## src/rtl/led_ctrl_pkg.sv

```systemverilog
// Shared definitions for the RGB LED controller.
//   led_mode_t  : committed operating mode (HEARTBEAT, DIRECT, BREATHE, OFF)
//   ADDR_*      : register addresses seen on wr_addr
//   scale8()    : upper byte of an 8x8 unsigned product, i.e. (a*b)>>8
package led_ctrl_pkg;

  typedef enum logic [1:0] {
    HEARTBEAT = 2'd0,
    DIRECT    = 2'd1,
    BREATHE   = 2'd2,
    OFF       = 2'd3
  } led_mode_t;

  localparam logic [1:0] ADDR_DUTY_R = 2'd0;
  localparam logic [1:0] ADDR_DUTY_G = 2'd1;
  localparam logic [1:0] ADDR_DUTY_B = 2'd2;
  localparam logic [1:0] ADDR_CTRL   = 2'd3;

  // Full 16-bit product, upper 8 bits kept.
  function automatic logic [7:0] scale8(input logic [7:0] a, input logic [7:0] b);
    return 8'((16'(a) * 16'(b)) >> 8);
  endfunction

endpackage

```

## src/rtl/pwm_channel.sv

```systemverilog
// One PWM output stage: compares the shared PWM count against an effective
// duty and registers the active-low pin value.
// Ports:
//   clk      in  clock
//   rst_n    in  asynchronous active-low reset (pin forced off = 1)
//   pwm_cnt  in  8-bit PWM phase counter
//   duty     in  effective duty (lit while pwm_cnt < duty)
//   force_on in  light the LED regardless of the comparison
//   led      out registered active-low LED pin
module pwm_channel (
  input  logic       clk,
  input  logic       rst_n,
  input  logic [7:0] pwm_cnt,
  input  logic [7:0] duty,
  input  logic       force_on,
  output logic       led
);

  always_ff @(posedge clk or negedge rst_n) begin
    if (!rst_n) begin
      led <= 1'b1;
    end else begin
      led <= ~(force_on | (pwm_cnt < duty));
    end
  end

endmodule

```

## src/rtl/rgb_led_controller.sv

```systemverilog
// RGB LED controller: arbitrates the three active-low LEDs between a
// heartbeat, SoC-programmed PWM duties and a breathing sequencer. Register
// writes are staged in a single shadow slot and committed at the PWM period
// boundary so a period is never rendered with mixed settings.
// Optional build macro: LED_GAMMA_EN squares the effective duty ((d*d)>>8)
// after breathe scaling; when undefined the duty is linear.
// Ports:
//   sysClock   in  system clock
//   reset_n    in  asynchronous active-low reset
//   wr_valid   in  write request
//   wr_ready   out write can be accepted this cycle (slot empty)
//   wr_addr    in  0=DUTY_R 1=DUTY_G 2=DUTY_B 3=CTRL
//   wr_data    in  write data (CTRL: bits[1:0] = mode)
//   LED_R/G/B  out active-low LED pins
//   mode_o     out committed mode
//   pwm_sync   out one-cycle pulse after each PWM period boundary
module rgb_led_controller
  import led_ctrl_pkg::*;
#(
  parameter int PWM_PRESCALE        = 188,
  parameter int HEARTBEAT_BIT       = 23,
  parameter int BREATH_STEP_PERIODS = 4
) (
  input  logic       sysClock,
  input  logic       reset_n,
  input  logic       wr_valid,
  output logic       wr_ready,
  input  logic [1:0] wr_addr,
  input  logic [7:0] wr_data,
  output logic       LED_R,
  output logic       LED_G,
  output logic       LED_B,
  output logic [1:0] mode_o,
  output logic       pwm_sync
);

  localparam int PW = (PWM_PRESCALE > 1) ? $clog2(PWM_PRESCALE) : 1;
  localparam int SW = (BREATH_STEP_PERIODS > 1) ? $clog2(BREATH_STEP_PERIODS) : 1;
  localparam logic [PW-1:0] PRESC_LAST = PW'(PWM_PRESCALE - 1);
  localparam logic [SW-1:0] STEP_LAST  = SW'(BREATH_STEP_PERIODS - 1);

  logic [PW-1:0]          presc_reg;
  logic [7:0]             pwm_cnt_reg;
  logic [HEARTBEAT_BIT:0] hb_reg;
  logic                   pwm_sync_reg;
  logic                   pend_valid_reg;
  logic [1:0]             pend_addr_reg;
  logic [7:0]             pend_data_reg;
  led_mode_t              mode_reg;
  logic [7:0]             level_reg;
  logic                   dir_down_reg;
  logic [SW-1:0]          step_reg;
  logic [2:0]             led_n;

  logic      tick;
  logic      boundary;
  logic      accept;
  logic      commit;
  led_mode_t new_mode;
  logic      enter_breathe;

  assign tick     = (presc_reg == PRESC_LAST);
  assign boundary = tick && (pwm_cnt_reg == 8'hFF);
  // Slot empty implies ready, so a commit and an accept never coincide; a
  // write taken in a boundary cycle therefore waits a full period.
  assign accept   = wr_valid && !pend_valid_reg;
  assign commit   = boundary && pend_valid_reg;
  assign new_mode = led_mode_t'(pend_data_reg[1:0]);
  // Only a real transition into BREATHE restarts the ramp.
  assign enter_breathe = commit && (pend_addr_reg == ADDR_CTRL) &&
                         (new_mode != mode_reg) && (new_mode == BREATHE);

  always_ff @(posedge sysClock or negedge reset_n) begin
    if (!reset_n) begin
      presc_reg    <= '0;
      pwm_cnt_reg  <= 8'd0;
      hb_reg       <= '0;
      pwm_sync_reg <= 1'b0;
    end else begin
      presc_reg    <= tick ? '0 : presc_reg + 1'b1;
      pwm_cnt_reg  <= tick ? pwm_cnt_reg + 8'd1 : pwm_cnt_reg;
      hb_reg       <= hb_reg + 1'b1;
      pwm_sync_reg <= boundary;
    end
  end

  always_ff @(posedge sysClock or negedge reset_n) begin
    if (!reset_n) begin
      pend_valid_reg <= 1'b0;
      pend_addr_reg  <= 2'd0;
      pend_data_reg  <= 8'd0;
    end else if (commit) begin
      pend_valid_reg <= 1'b0;
    end else if (accept) begin
      pend_valid_reg <= 1'b1;
      pend_addr_reg  <= wr_addr;
      pend_data_reg  <= wr_data;
    end
  end

  always_ff @(posedge sysClock or negedge reset_n) begin
    if (!reset_n) begin
      mode_reg <= HEARTBEAT;
    end else if (commit && (pend_addr_reg == ADDR_CTRL)) begin
      mode_reg <= new_mode;
    end
  end

  // Breathing ramp: triangle 0..255..0, one step per BREATH_STEP_PERIODS
  // boundaries while in BREATHE; frozen otherwise.
  always_ff @(posedge sysClock or negedge reset_n) begin
    if (!reset_n) begin
      level_reg    <= 8'd0;
      dir_down_reg <= 1'b0;
      step_reg     <= '0;
    end else if (enter_breathe) begin
      level_reg    <= 8'd0;
      dir_down_reg <= 1'b0;
      step_reg     <= '0;
    end else if (boundary && (mode_reg == BREATHE)) begin
      if (step_reg == STEP_LAST) begin
        step_reg <= '0;
        if (!dir_down_reg) begin
          if (level_reg == 8'hFF) begin
            dir_down_reg <= 1'b1;
            level_reg    <= 8'hFE;
          end else begin
            level_reg <= level_reg + 8'd1;
          end
        end else begin
          if (level_reg == 8'd0) begin
            dir_down_reg <= 1'b0;
            level_reg    <= 8'd1;
          end else begin
            level_reg <= level_reg - 8'd1;
          end
        end
      end else begin
        step_reg <= step_reg + 1'b1;
      end
    end
  end

  generate
    for (genvar gi = 0; gi < 3; gi++) begin : g_chan
      logic [7:0] duty_reg;
      logic [7:0] scaled;
      logic [7:0] eff;
      logic       force_on;

      always_ff @(posedge sysClock or negedge reset_n) begin
        if (!reset_n) begin
          duty_reg <= 8'd0;
        end else if (commit && (pend_addr_reg == 2'(gi))) begin
          duty_reg <= pend_data_reg;
        end
      end

      always_comb begin
        scaled = duty_reg;
        if (mode_reg == BREATHE) begin
          scaled = scale8(duty_reg, level_reg);
        end
`ifdef LED_GAMMA_EN
        eff = scale8(scaled, scaled);
`else
        eff = scaled;
`endif
        if ((mode_reg == HEARTBEAT) || (mode_reg == OFF)) begin
          eff = 8'd0;
        end
      end

      // Only the red channel carries the heartbeat.
      assign force_on = (gi == 0) && (mode_reg == HEARTBEAT) && hb_reg[HEARTBEAT_BIT];

      pwm_channel u_chan (
        .clk      (sysClock),
        .rst_n    (reset_n),
        .pwm_cnt  (pwm_cnt_reg),
        .duty     (eff),
        .force_on (force_on),
        .led      (led_n[gi])
      );
    end
  endgenerate

  assign LED_R    = led_n[0];
  assign LED_G    = led_n[1];
  assign LED_B    = led_n[2];
  assign wr_ready = ~pend_valid_reg;
  assign mode_o   = mode_reg;
  assign pwm_sync = pwm_sync_reg;

endmodule

```

## config.mk

```make
export PLATFORM = ihp-sg13g2
export DESIGN_NAME = rgb_led_controller
export DESIGN_NICKNAME = d
export VERILOG_FILES = /design/src/rtl/led_ctrl_pkg.sv /design/src/rtl/pwm_channel.sv /design/src/rtl/rgb_led_controller.sv
export SDC_FILE = /design/constraint.sdc
export NUM_CORES = 1
export LEC_CHECK = 0
export BUFFER_PORTS_ARGS = -buffer_cell sg13g2_buf_2
export CAP_MARGIN = 5
export CORE_MARGIN = 20
export CORE_UTILIZATION = 59
export CTS_BUF_LIST = sg13g2_buf_8
export DETAILED_ROUTE_END_ITERATION = 8
export PLACE_DENSITY = 0.76
export SLEW_MARGIN = 20
export SYNTH_ARGS = -nofsm -noshare
export SYNTH_HDL_FRONTEND = slang
export SYNTH_SLANG_ARGS = --single-unit
```

## constraint.sdc

```tcl
create_clock -name sysClock -period 4.7 [get_ports sysClock]
set_input_delay 0.705 -clock sysClock [delete_from_list [all_inputs] [get_ports sysClock]]
set_output_delay 0.705 -clock sysClock [all_outputs]
set_load 0.005 [all_outputs]
```

# Yosys cells after proc, flatten, opt, wreduce, memory -nomap -nowiden
# Cells that the tools add are included.
dict set report word_totals {
  in_bits 13
  romBits 0
  out_inout_bits 7
  mem_count 0
  mem_bits_rw 0
  ff_bits 92
  latch_bits 0
  wordCells 91
}
dict set report op_classes {
  order_cmp 3
  reduce_logical 21
  n_mux 24
  shifts 0
  bitwise 6
  n_div 0
  n_mul 3
  n_eq_ne 11
  addsub 6
}
# operator n
set ops {}
lappend ops {{two-way mux 8 bit} 13}
lappend ops {{multiplier 8 x 8 -> 16 bit} 3}
lappend ops {{adder 24 x 1 -> 24 bit (second input constant)} 1}
lappend ops {{adder 8 x 1 -> 8 bit (second input constant)} 3}
lappend ops {{equality test 8 bit (second input constant)} 3}
lappend ops {{< comparator 8 bit} 3}
lappend ops {{equality test 2 bit (second input constant)} 6}
lappend ops {{logical AND 1 bit} 11}
lappend ops {{zero test 8 bit} 1}
lappend ops {{two-way mux 1 bit} 8}
lappend ops {{subtractor 8 x 1 -> 8 bit (second input constant)} 1}
lappend ops {{two-way mux 2 bit} 3}
lappend ops {{nonzero test 2 bit} 3}
lappend ops {{inverter 1 bit} 5}
lappend ops {{zero test 2 bit} 2}
lappend ops {{AND reduction 2 bit} 2}
lappend ops {{adder 2 x 1 -> 2 bit (second input constant)} 1}
lappend ops {{equality test 2 x 1 -> 1 bit (second input constant)} 1}
lappend ops {{inequality test 2 bit} 1}
lappend ops {{zero test 1 bit} 1}
lappend ops {{logical OR 1 bit} 1}
lappend ops {{OR 1 bit} 1}

# Logic depth before layout (Yosys ltp)
# Gate-level depths: netlist (run 1).
dict set report logic_depth {
  word_depth 8
  mapped_depth 30
  depth_no_buf 21
}

# By module
# From an unflattened synthesis (run 1), not the netlist that was laid out.
dict set report hier_totals {
  cells_unflattened 1837
  area_unflattened_um2 22373.8
}
# mod area_each_um2 instances cells_per_inst
set modules_own_cells {}
lappend modules_own_cells {rgb_led_controller 21464.9 1 1756}
lappend modules_own_cells {pwm_channel 303.0 3 27}

# Least setup slack after synthesis (run 1)
# OpenSTA, ideal clock, no wires.
dict set report synth_timing {
  path_type {flip-flop to flip-flop}
  startpoint {reg g_chan[1].duty_reg[2]}
  endpoint {reg g_chan[1].u_chan.led}
  t_required_ps 4581
  stages_incl_launch_ff 29
  arrival_time_ps 3104
  setup_slack_ps 1477
  setup_time_ps 119
  path_cell_list {dfrbpq_1 buf_8 buf_16 a22oi_1 o21ai_1 buf_4 xor2_1 nand3_1 and3_2 or3_1 a21o_1 a221oi_1 buf_2 o21ai_1 and2_1 buf_4 a22oi_1 a221oi_1 buf_2 and2_2 buf_8 o21ai_1 nor4_2 nor4_2 xnor2_1 o21ai_1 o21ai_1 a21oi_2 or2_1}
}
dict set report synth_between {
  elab_chain_len 5
}
# item line
set synth_rtl {}
lappend synth_rtl {{start, declared} rgb_led_controller.sv:146} ;# logic [7:0] duty_reg;
lappend synth_rtl {{start signal, assigned} rgb_led_controller.sv:155} ;# duty_reg <= pend_data_reg;
lappend synth_rtl {{multiplier 8 x 8 -> 16 bit} led_ctrl_pkg.sv:21} ;# return 8'((16'(a) * 16'(b)) >> 8);
lappend synth_rtl {{two-way mux 8 bit (*)} rgb_led_controller.sv:161} ;# if (mode_reg == BREATHE) begin
lappend synth_rtl {{two-way mux 8 bit (*)} rgb_led_controller.sv:169} ;# if ((mode_reg == HEARTBEAT) || (mode_reg == OFF)) begin
lappend synth_rtl {{< comparator 8 bit (*)} pwm_channel.sv:23} ;# led <= ~(force_on | (pwm_cnt < duty));
lappend synth_rtl {{inverter 1 bit (*)} pwm_channel.sv:23}
lappend synth_rtl {{end signal, assigned} pwm_channel.sv:23}
lappend synth_rtl {{end, declared} pwm_channel.sv:16} ;# output logic led
# Mark *: on every way between the ends. The rest lies on a longest branch, timed or not.
# A chain may end at the register's enable or synchronous reset.

# Worst setup path after layout (run 1)
dict set report layout_timing {
  startpoint {reg level_reg[3]}
  endpoint {reg g_chan[1].u_chan.led}
}
dict set report layout_between {
  elab_chain_len 5
}
# item line
set layout_rtl {}
lappend layout_rtl {{start, declared} rgb_led_controller.sv:50} ;# logic [7:0] level_reg;
lappend layout_rtl {{start signal, assigned} rgb_led_controller.sv:128} ;# level_reg <= level_reg + 8'd1;
lappend layout_rtl {{start signal, assigned} rgb_led_controller.sv:135} ;# level_reg <= level_reg - 8'd1;
lappend layout_rtl {{multiplier 8 x 8 -> 16 bit} led_ctrl_pkg.sv:21}
lappend layout_rtl {{two-way mux 8 bit} rgb_led_controller.sv:161}
lappend layout_rtl {{two-way mux 8 bit} rgb_led_controller.sv:169}
lappend layout_rtl {{< comparator 8 bit} pwm_channel.sv:23}
lappend layout_rtl {{inverter 1 bit} pwm_channel.sv:23}
# No other way between the ends.

==> impl_metrics.py, run 1 <==
metrics = {
    "outcome": {
        "outcome": "finished with violations",
        "violations": "fanout limit",
    },
    "global_routing": {
        "grt_antenna_before_repair": 0,
        "grt-ovfl-total": 0,
        "use_metal2_pct": 23.75,
        "globalRouteTotalUtil_pct": 9.696,
        "grt_use_metal4_pct": 0.1529,
        "grt_pass1_vias": 10870,
        "use_metal3_pct": 15.75,
        "busiest_layer": "Metal2",
        "grt_max_degree": 17,
        "grt_pass1_wl_um": 65220,
    },
    "critical_path": {
        "cp-start-kind": "flop",
        "cp_max_fo": 8,
        "end_kind": "flop",
        "arrival_ps": 4340,
        "crit_required_ps": 4820,
        "critical_path_class": "reg2reg",
    },
    "placement": {
        "place_congestion": 0.4932,
        "hpwl_um": 33030,
        "placed_area_um2": 21000,
        "io_buffers": 19,
    },
    "floorplanning": {
        "initial_utilization_pct": 60.32,
        "pin_count": 20,
        "die_h_um": 232.9,
        "core_um2": 36380,
        "die-area_um2": 54220,
        "die_w_um": 232.9,
        "rows": 50,
        "tap-cell-count": 0,
    },
    "finish": {
        "final_area_um2": 21430,
        "syn_to_final_growth_pct": -2.365,
        "drive_gt1_share_pct": 2.994,
        "final_net_count": 1781,
        "n_fill_cell": 2031,
        "insertedDiodeCount": 0,
    },
    "sta": {
        "period_share_pct": 89.97,
        "setup_viol": 0,
        "worst_pin_slew_ps": 528.5,
        "post-route-min-period_ps": 4228,
        "fin_skew_ps": 14.85,
        "clock.fmax_mhz": 236.5,
        "fin_setup_tns_ps": 0,
        "slew_headroom_pct": 78.92,
        "timing.hold.ws_ps": 277.1,
        "hold_violations": 0,
        "drv_fanout": 1,
        "rsz0062_at_grt": "no",
        "drv_slew": 0,
    },
    "clock_network": {
        "clk_latency_ps": 230,
        "cts-root-buf": "buf_8",
        "cts_setup_buffers": 0,
        "cts_hold_buf": 0,
        "clock_sinks": 92,
        "clk_path_buf_depth": 2,
        "numCtsBuffers": 17,
        "cts_resized": 0,
        "h-tree-depth": 4,
        "path_clk_slew_ps": 30,
        "cts_tree": "done",
    },
    "routing": {
        "drtIter0Drc": 512,
        "drc": 0,
        "vias": 11590,
        "antenna_left": 0,
        "wl_um": 40530,
        "firstDrtPassIters": 5,
        "viasPerCell": 6.545,
        "wl_per_cell_um": 22.90,
    },
    "pwr": {
        "vdd_drop_max_mv": 5.256,
        "powerDensity_nw_per_um2": 76.30,
        "p_leak_nw": 1024,
    },
    "yosys": {
        "syn_nets": 1818,
        "synth_warnings": 1,
        "syn-cell-area_um2": 21950,
        "ys_seq_area_share_pct": 20.54,
        "syn_area_per_cell_um2": 12.16,
        "ys_ff_latch": 92,
        "yosys.cell_types.count": 35,
        "netlist_instances": 1805,
    },
    "flow_run": {
        "maxCapViolations": 0,
    },
    "min_path": {
        "hp-class": "reg2reg",
    },
}
==> power breakdown <==
part / internal [mW] / switching (mW)
combinational: 0.0193 / 0.0207
sequential: 1.09 / 0.0379
clock: 0.266 / 0.196
==> final cells by class <==
type	instances	area, um^2	share of cell area [%]
Clock inverter	4	21.77	0.1016
Timing Repair Buffer	138	1036	4.835
Inverter	50	272.2	1.270
Sequential cell	92	4507	21.03
Multi-Input combinational cell	1469	15190	70.89
Clock buffer	17	401.0	1.871
==> cell families (layout without fill, tap and decap cells) <==
logic type	Yosys count	after routing	synth area share, %
AND/OR/NAND/NOR	792	792	30.82
AO/OA/AOI/OAI	357	357	16.48
XOR/XNOR	275	275	18.19
buffers and inverters	244	209	10.25
flip-flops	92	92	20.54
multiplexers	45	45	3.721
==> routing by layer <==
| layer | routed length [um] | vias up |
|---|---|---|
| Metal1 | - | 5970 |
| Metal3 | 17980 | 380 |
| Metal4 | 2061 | 7 |
| Metal5 | 24 | - |
| Metal2 | 20460 | 5228 |
==> stage by stage <==
step                power [mW]  cells  utilization [%]  setup WS, ps
global route             1.677   1770            58.90         50.23
detailed placement       1.183   1749            57.74         547.7
floorplan                1.141   1805                -          1477
CTS                      1.640   1770            58.90         539.0
finish                   1.635   1770            58.90         471.6
global placement         1.179   1749            57.74         773.8
==> cell usage after synthesis (all sizes together) <==
cell type / count / area, um^2
nand2b: 36 / 326.6
a22oi: 41 / 444.8
a221oi: 30 / 435.5
and4: 12 / 174.2
nand4: 40 / 435.5
or4: 1 / 14.52
nor2: 128 / 929.0
nand3: 50 / 453.6
xnor2: 197 / 2859
mux2: 45 / 816.5
o21ai: 148 / 1343
and3: 12 / 152.4
a21o: 36 / 457.2
or3: 5 / 63.50
dfrbpq: 92 / 4507
or2: 44 / 399.2
nor3: 33 / 299.4
nor4: 11 / 163.3
nor2b: 34 / 308.4
inv: 50 / 272.2
xor2: 78 / 1132
a21oi: 102 / 936.2
buf: 194 / 1978
nand3b: 15 / 190.5
and2: 73 / 664.1
nand2: 298 / 2188
==> path summary, 6_finish.rpt <==
kind                         startpoint                    end  slack (ps)  cells past startpoint
max                        level_reg[3]   g_chan[1].u_chan.led         470                     23
min                          hb_reg[11]             hb_reg[11]         280                      1
max reg2reg                level_reg[3]   g_chan[1].u_chan.led         470                     23
min reg2reg                  hb_reg[11]             hb_reg[11]         280                      1
max in group asynchronous       reset_n  g_chan[0].duty_reg[3]        3060                      5
min in group asynchronous       reset_n             hb_reg[11]         680                      1
==> cell usage in the layout (no fill, tap or decap), types with 34 or more instances in the layout <==
cell type and n:
nand2b_1 36, nand4_1 40, buf_1 119, nand2_1 291, nor2b_1 34, o21ai_1 148, mux2_1 45, nand3_1 50
inv_1 54, dfrbpq_1 92, nor2_1 128, xnor2_1 197, and2_1 72, a21o_1 36, a21oi_1 100, or2_1 44
xor2_1 78, a22oi_1 41
==> worst max-delay path: stages (launching register included) <==
cell      delay (ps)
dfrbpq_1         280
buf_1            230
and2_1           240
xor2_1           170
xnor2_1          130
xnor2_1          200
buf_1            180
and3_2           170
or3_1            120
nand2_2           60
o21ai_1          270
a22oi_1          250
a221oi_1         240
a22oi_1          160
a221oi_1         300
and2_2           220
o21ai_1           90
nor4_2           160
nor4_2           100
xnor2_1          100
o21ai_1          160
o21ai_1          120
a21oi_2           90
or2_1             70
(Power assumes the default switching activity.)
==> run 2, diff against run 1 <==
==> constraint.sdc (replaced) <==
create_clock -name sysClock -period 5.45 [get_ports sysClock]
set_input_delay 0.8175 -clock sysClock [delete_from_list [all_inputs] [get_ports sysClock]]
set_output_delay 0.8175 -clock sysClock [all_outputs]
set_load 0.005 [all_outputs]
==> impl_metrics.py, run 2 (same netlist as run 1, synthesis figures left out) <==
metrics = {
    "outcome": {
        "outcome": "finished with violations",
        "violations": "fanout limit",
    },
    "global_routing": {
        "globalRouteTotalUtil_pct": 9.887,
        "grt_pass1_vias": 11050,
        "grt-ovfl-total": 0,
        "grt_use_metal4_pct": 0.3460,
        "busiest_layer": "Metal2",
        "grt_max_degree": 17,
        "use_metal2_pct": 24.36,
        "use_metal3_pct": 15.80,
        "grt_pass1_wl_um": 66380,
        "grt_antenna_before_repair": 0,
    },
    "placement": {
        "place_congestion": 0.4965,
        "placed_area_um2": 21030,
        "io_buffers": 19,
        "dp_slack_ps": 1341,
        "hpwl_um": 33050,
    },
    "floorplanning": {
        "core_um2": 36380,
        "initial_utilization_pct": 60.32,
        "die-area_um2": 54220,
        "pin_count": 20,
        "tap-cell-count": 0,
        "die_w_um": 232.9,
        "rows": 50,
        "die_h_um": 232.9,
    },
    "clock_network": {
        "cts_setup_buffers": 0,
        "cts_resized": 0,
        "clock_sinks": 92,
        "cts_tree": "done",
        "path_clk_slew_ps": 30,
        "clk_path_buf_depth": 2,
        "numCtsBuffers": 17,
        "h-tree-depth": 4,
        "cts_hold_buf": 0,
        "cts-root-buf": "buf_8",
        "clk_latency_ps": 230,
    },
    "critical_path": {
        "r2r_slack_ps": 1290,
        "r2r_cells": 23,
        "crit-reg2reg-capture": "g_chan[1].u_chan.led",
        "crit_start": "g_chan[1].duty_reg[2]",
        "arrival_ps": 4280,
        "cp-endpoint": "g_chan[1].u_chan.led",
        "crit_chain": "buf_1, buf_1, a22oi_1, o21ai_1, xor2_1, nand3_1, and3_2, o21ai_1, nand2_2, o21ai_1, a22oi_1, a221oi_1, a22oi_1, a221oi_1, and2_2, o21ai_1, nor4_2, nor4_2, xnor2_1, o21ai_1, o21ai_1, a21oi_2, or2_1",
        "cp-start-kind": "flop",
        "critPathMostFrequentCell": "o21ai_1",
        "cp_max_fo": 8,
        "critical_path_class": "reg2reg",
        "end_kind": "flop",
        "crit_required_ps": 5570,
        "crit_slowest_cell": "o21ai_1",
        "slowest_delay_ps": 300,
        "reg2reg_from": "g_chan[1].duty_reg[2]",
    },
    "sta": {
        "period_share_pct": 76.34,
        "drv_fanout": 1,
        "worst_slack_ps": 1289,
        "post-route-min-period_ps": 4161,
        "worst_pin_slew_ps": 1007,
        "fin_setup_tns_ps": 0,
        "clock.fmax_mhz": 240.3,
        "setup_viol": 0,
        "rsz0062_at_grt": "no",
        "drv_slew": 0,
        "hold_violations": 0,
        "slew_headroom_pct": 59.85,
        "fin_skew_ps": 8.067,
        "timing.hold.ws_ps": 265.7,
    },
    "finish": {
        "drive_gt1_share_pct": 3.046,
        "layout_common_cells": "nand2_1, xnor2_1, o21ai_1",
        "insertedDiodeCount": 0,
        "syn_to_final_growth_pct": -2.257,
        "final_area_um2": 21450,
        "n_fill_cell": 2004,
        "final_net_count": 1784,
        "final_common_cell": "nand2_1",
    },
    "pwr": {
        "p_leak_nw": 1032,
        "p_sw_mw": 0.2267,
        "pwr-share-clk_pct": 28.8,
        "internal_power_mw": 1.189,
        "vdd_drop_max_mv": 2.407,
        "swShare_pct": 16.00,
        "p_comb_share_pct": 2.4,
        "powerDensity_nw_per_um2": 66.07,
        "seq_power_share_pct": 68.9,
    },
    "routing": {
        "vias": 11590,
        "metal2Wirelength_um": 20840,
        "metal3_wirelength_um": 18290,
        "antenna_left": 0,
        "drc": 0,
        "drtIter0Drc": 643,
        "wl_um": 40860,
        "firstDrtPassIters": 4,
        "metal4_length_um": 1702,
        "wl_per_cell_um": 23.05,
        "viasPerCell": 6.535,
    },
    "min_path": {
        "hp-class": "reg2reg",
    },
    "flow_run": {
        "maxCapViolations": 0,
    },
}
run 2: cell count changes in the layout (fill, tap and decap cells not counted), sizes merged:
cell	before	now
buf	155	158
run 2: how the worst min path moves through the flow:
| stage | startpoint | endpoint | slack [ps] | cells after the start |
|---|---|---|---|---|
| 5_1_grt | presc_reg[0] | presc_reg[0] | 290 | 1 |
| 2_1_floorplan | presc_reg[0] | presc_reg[0] | 240 | 1 |
| 6_report | presc_reg[0] | presc_reg[0] | 270 | 1 |
| 3_3_place_gp | presc_reg[0] | presc_reg[0] | 260 | 1 |
| 3_5_place_dp | presc_reg[0] | presc_reg[0] | 260 | 1 |
| 4_1_cts | presc_reg[0] | presc_reg[0] | 270 | 1 |
run 2: layout make-up:
cell class	count	area, um^2	share of cell area (%)
inverter	50	272.2	1.269
sequential	92	4507	21.01
multi-input combinational	1469	15190	70.81
clock buffer	17	401.0	1.869
clock inverter	4	21.77	0.1015
timing repair buffer	141	1060	4.940
run 2: per-layer routing:
metal	part of all wire (%)	vias up
Metal1	-	5979
Metal2	51	5298
Metal3	45	305
Metal4	4.2	4
Metal5	0.069	-
run 2: critical path, delay by kind of cell (launching register included):
| family | cells | cell delay [ps] |
|---|---|---|
| AOI/OAI and AO/OA | 12 | 2220 |
| xor gates and xnor gates | 2 | 360 |
| buffers and inverters | 2 | 350 |
| DFF | 1 | 180 |
| and+or+nand+nor | 7 | 940 |
run 2: through the flow:
step | std cells | total power [mW] | util [%]
6_report | 1773 | 1.417 | 58.96
5_1_grt | 1773 | 1.454 | 58.96
4_1_cts | 1773 | 1.420 | 58.96
3_5_place_dp | 1752 | 1.018 | 57.80
3_3_place_gp | 1752 | 1.017 | 57.80
2_1_floorplan | 1805 | 0.9842 | -
run 2: power by group through the flow:
stage	logic, mW	clock network [mW]	registers (mW)
2_1_floorplan	0.0221	0	0.962
3_3_place_gp	0.0333	0	0.983
3_5_place_dp	0.0340	0	0.984
4_1_cts	0.0343	0.410	0.975
5_1_grt	0.0376	0.438	0.978
6_report	0.0337	0.408	0.976
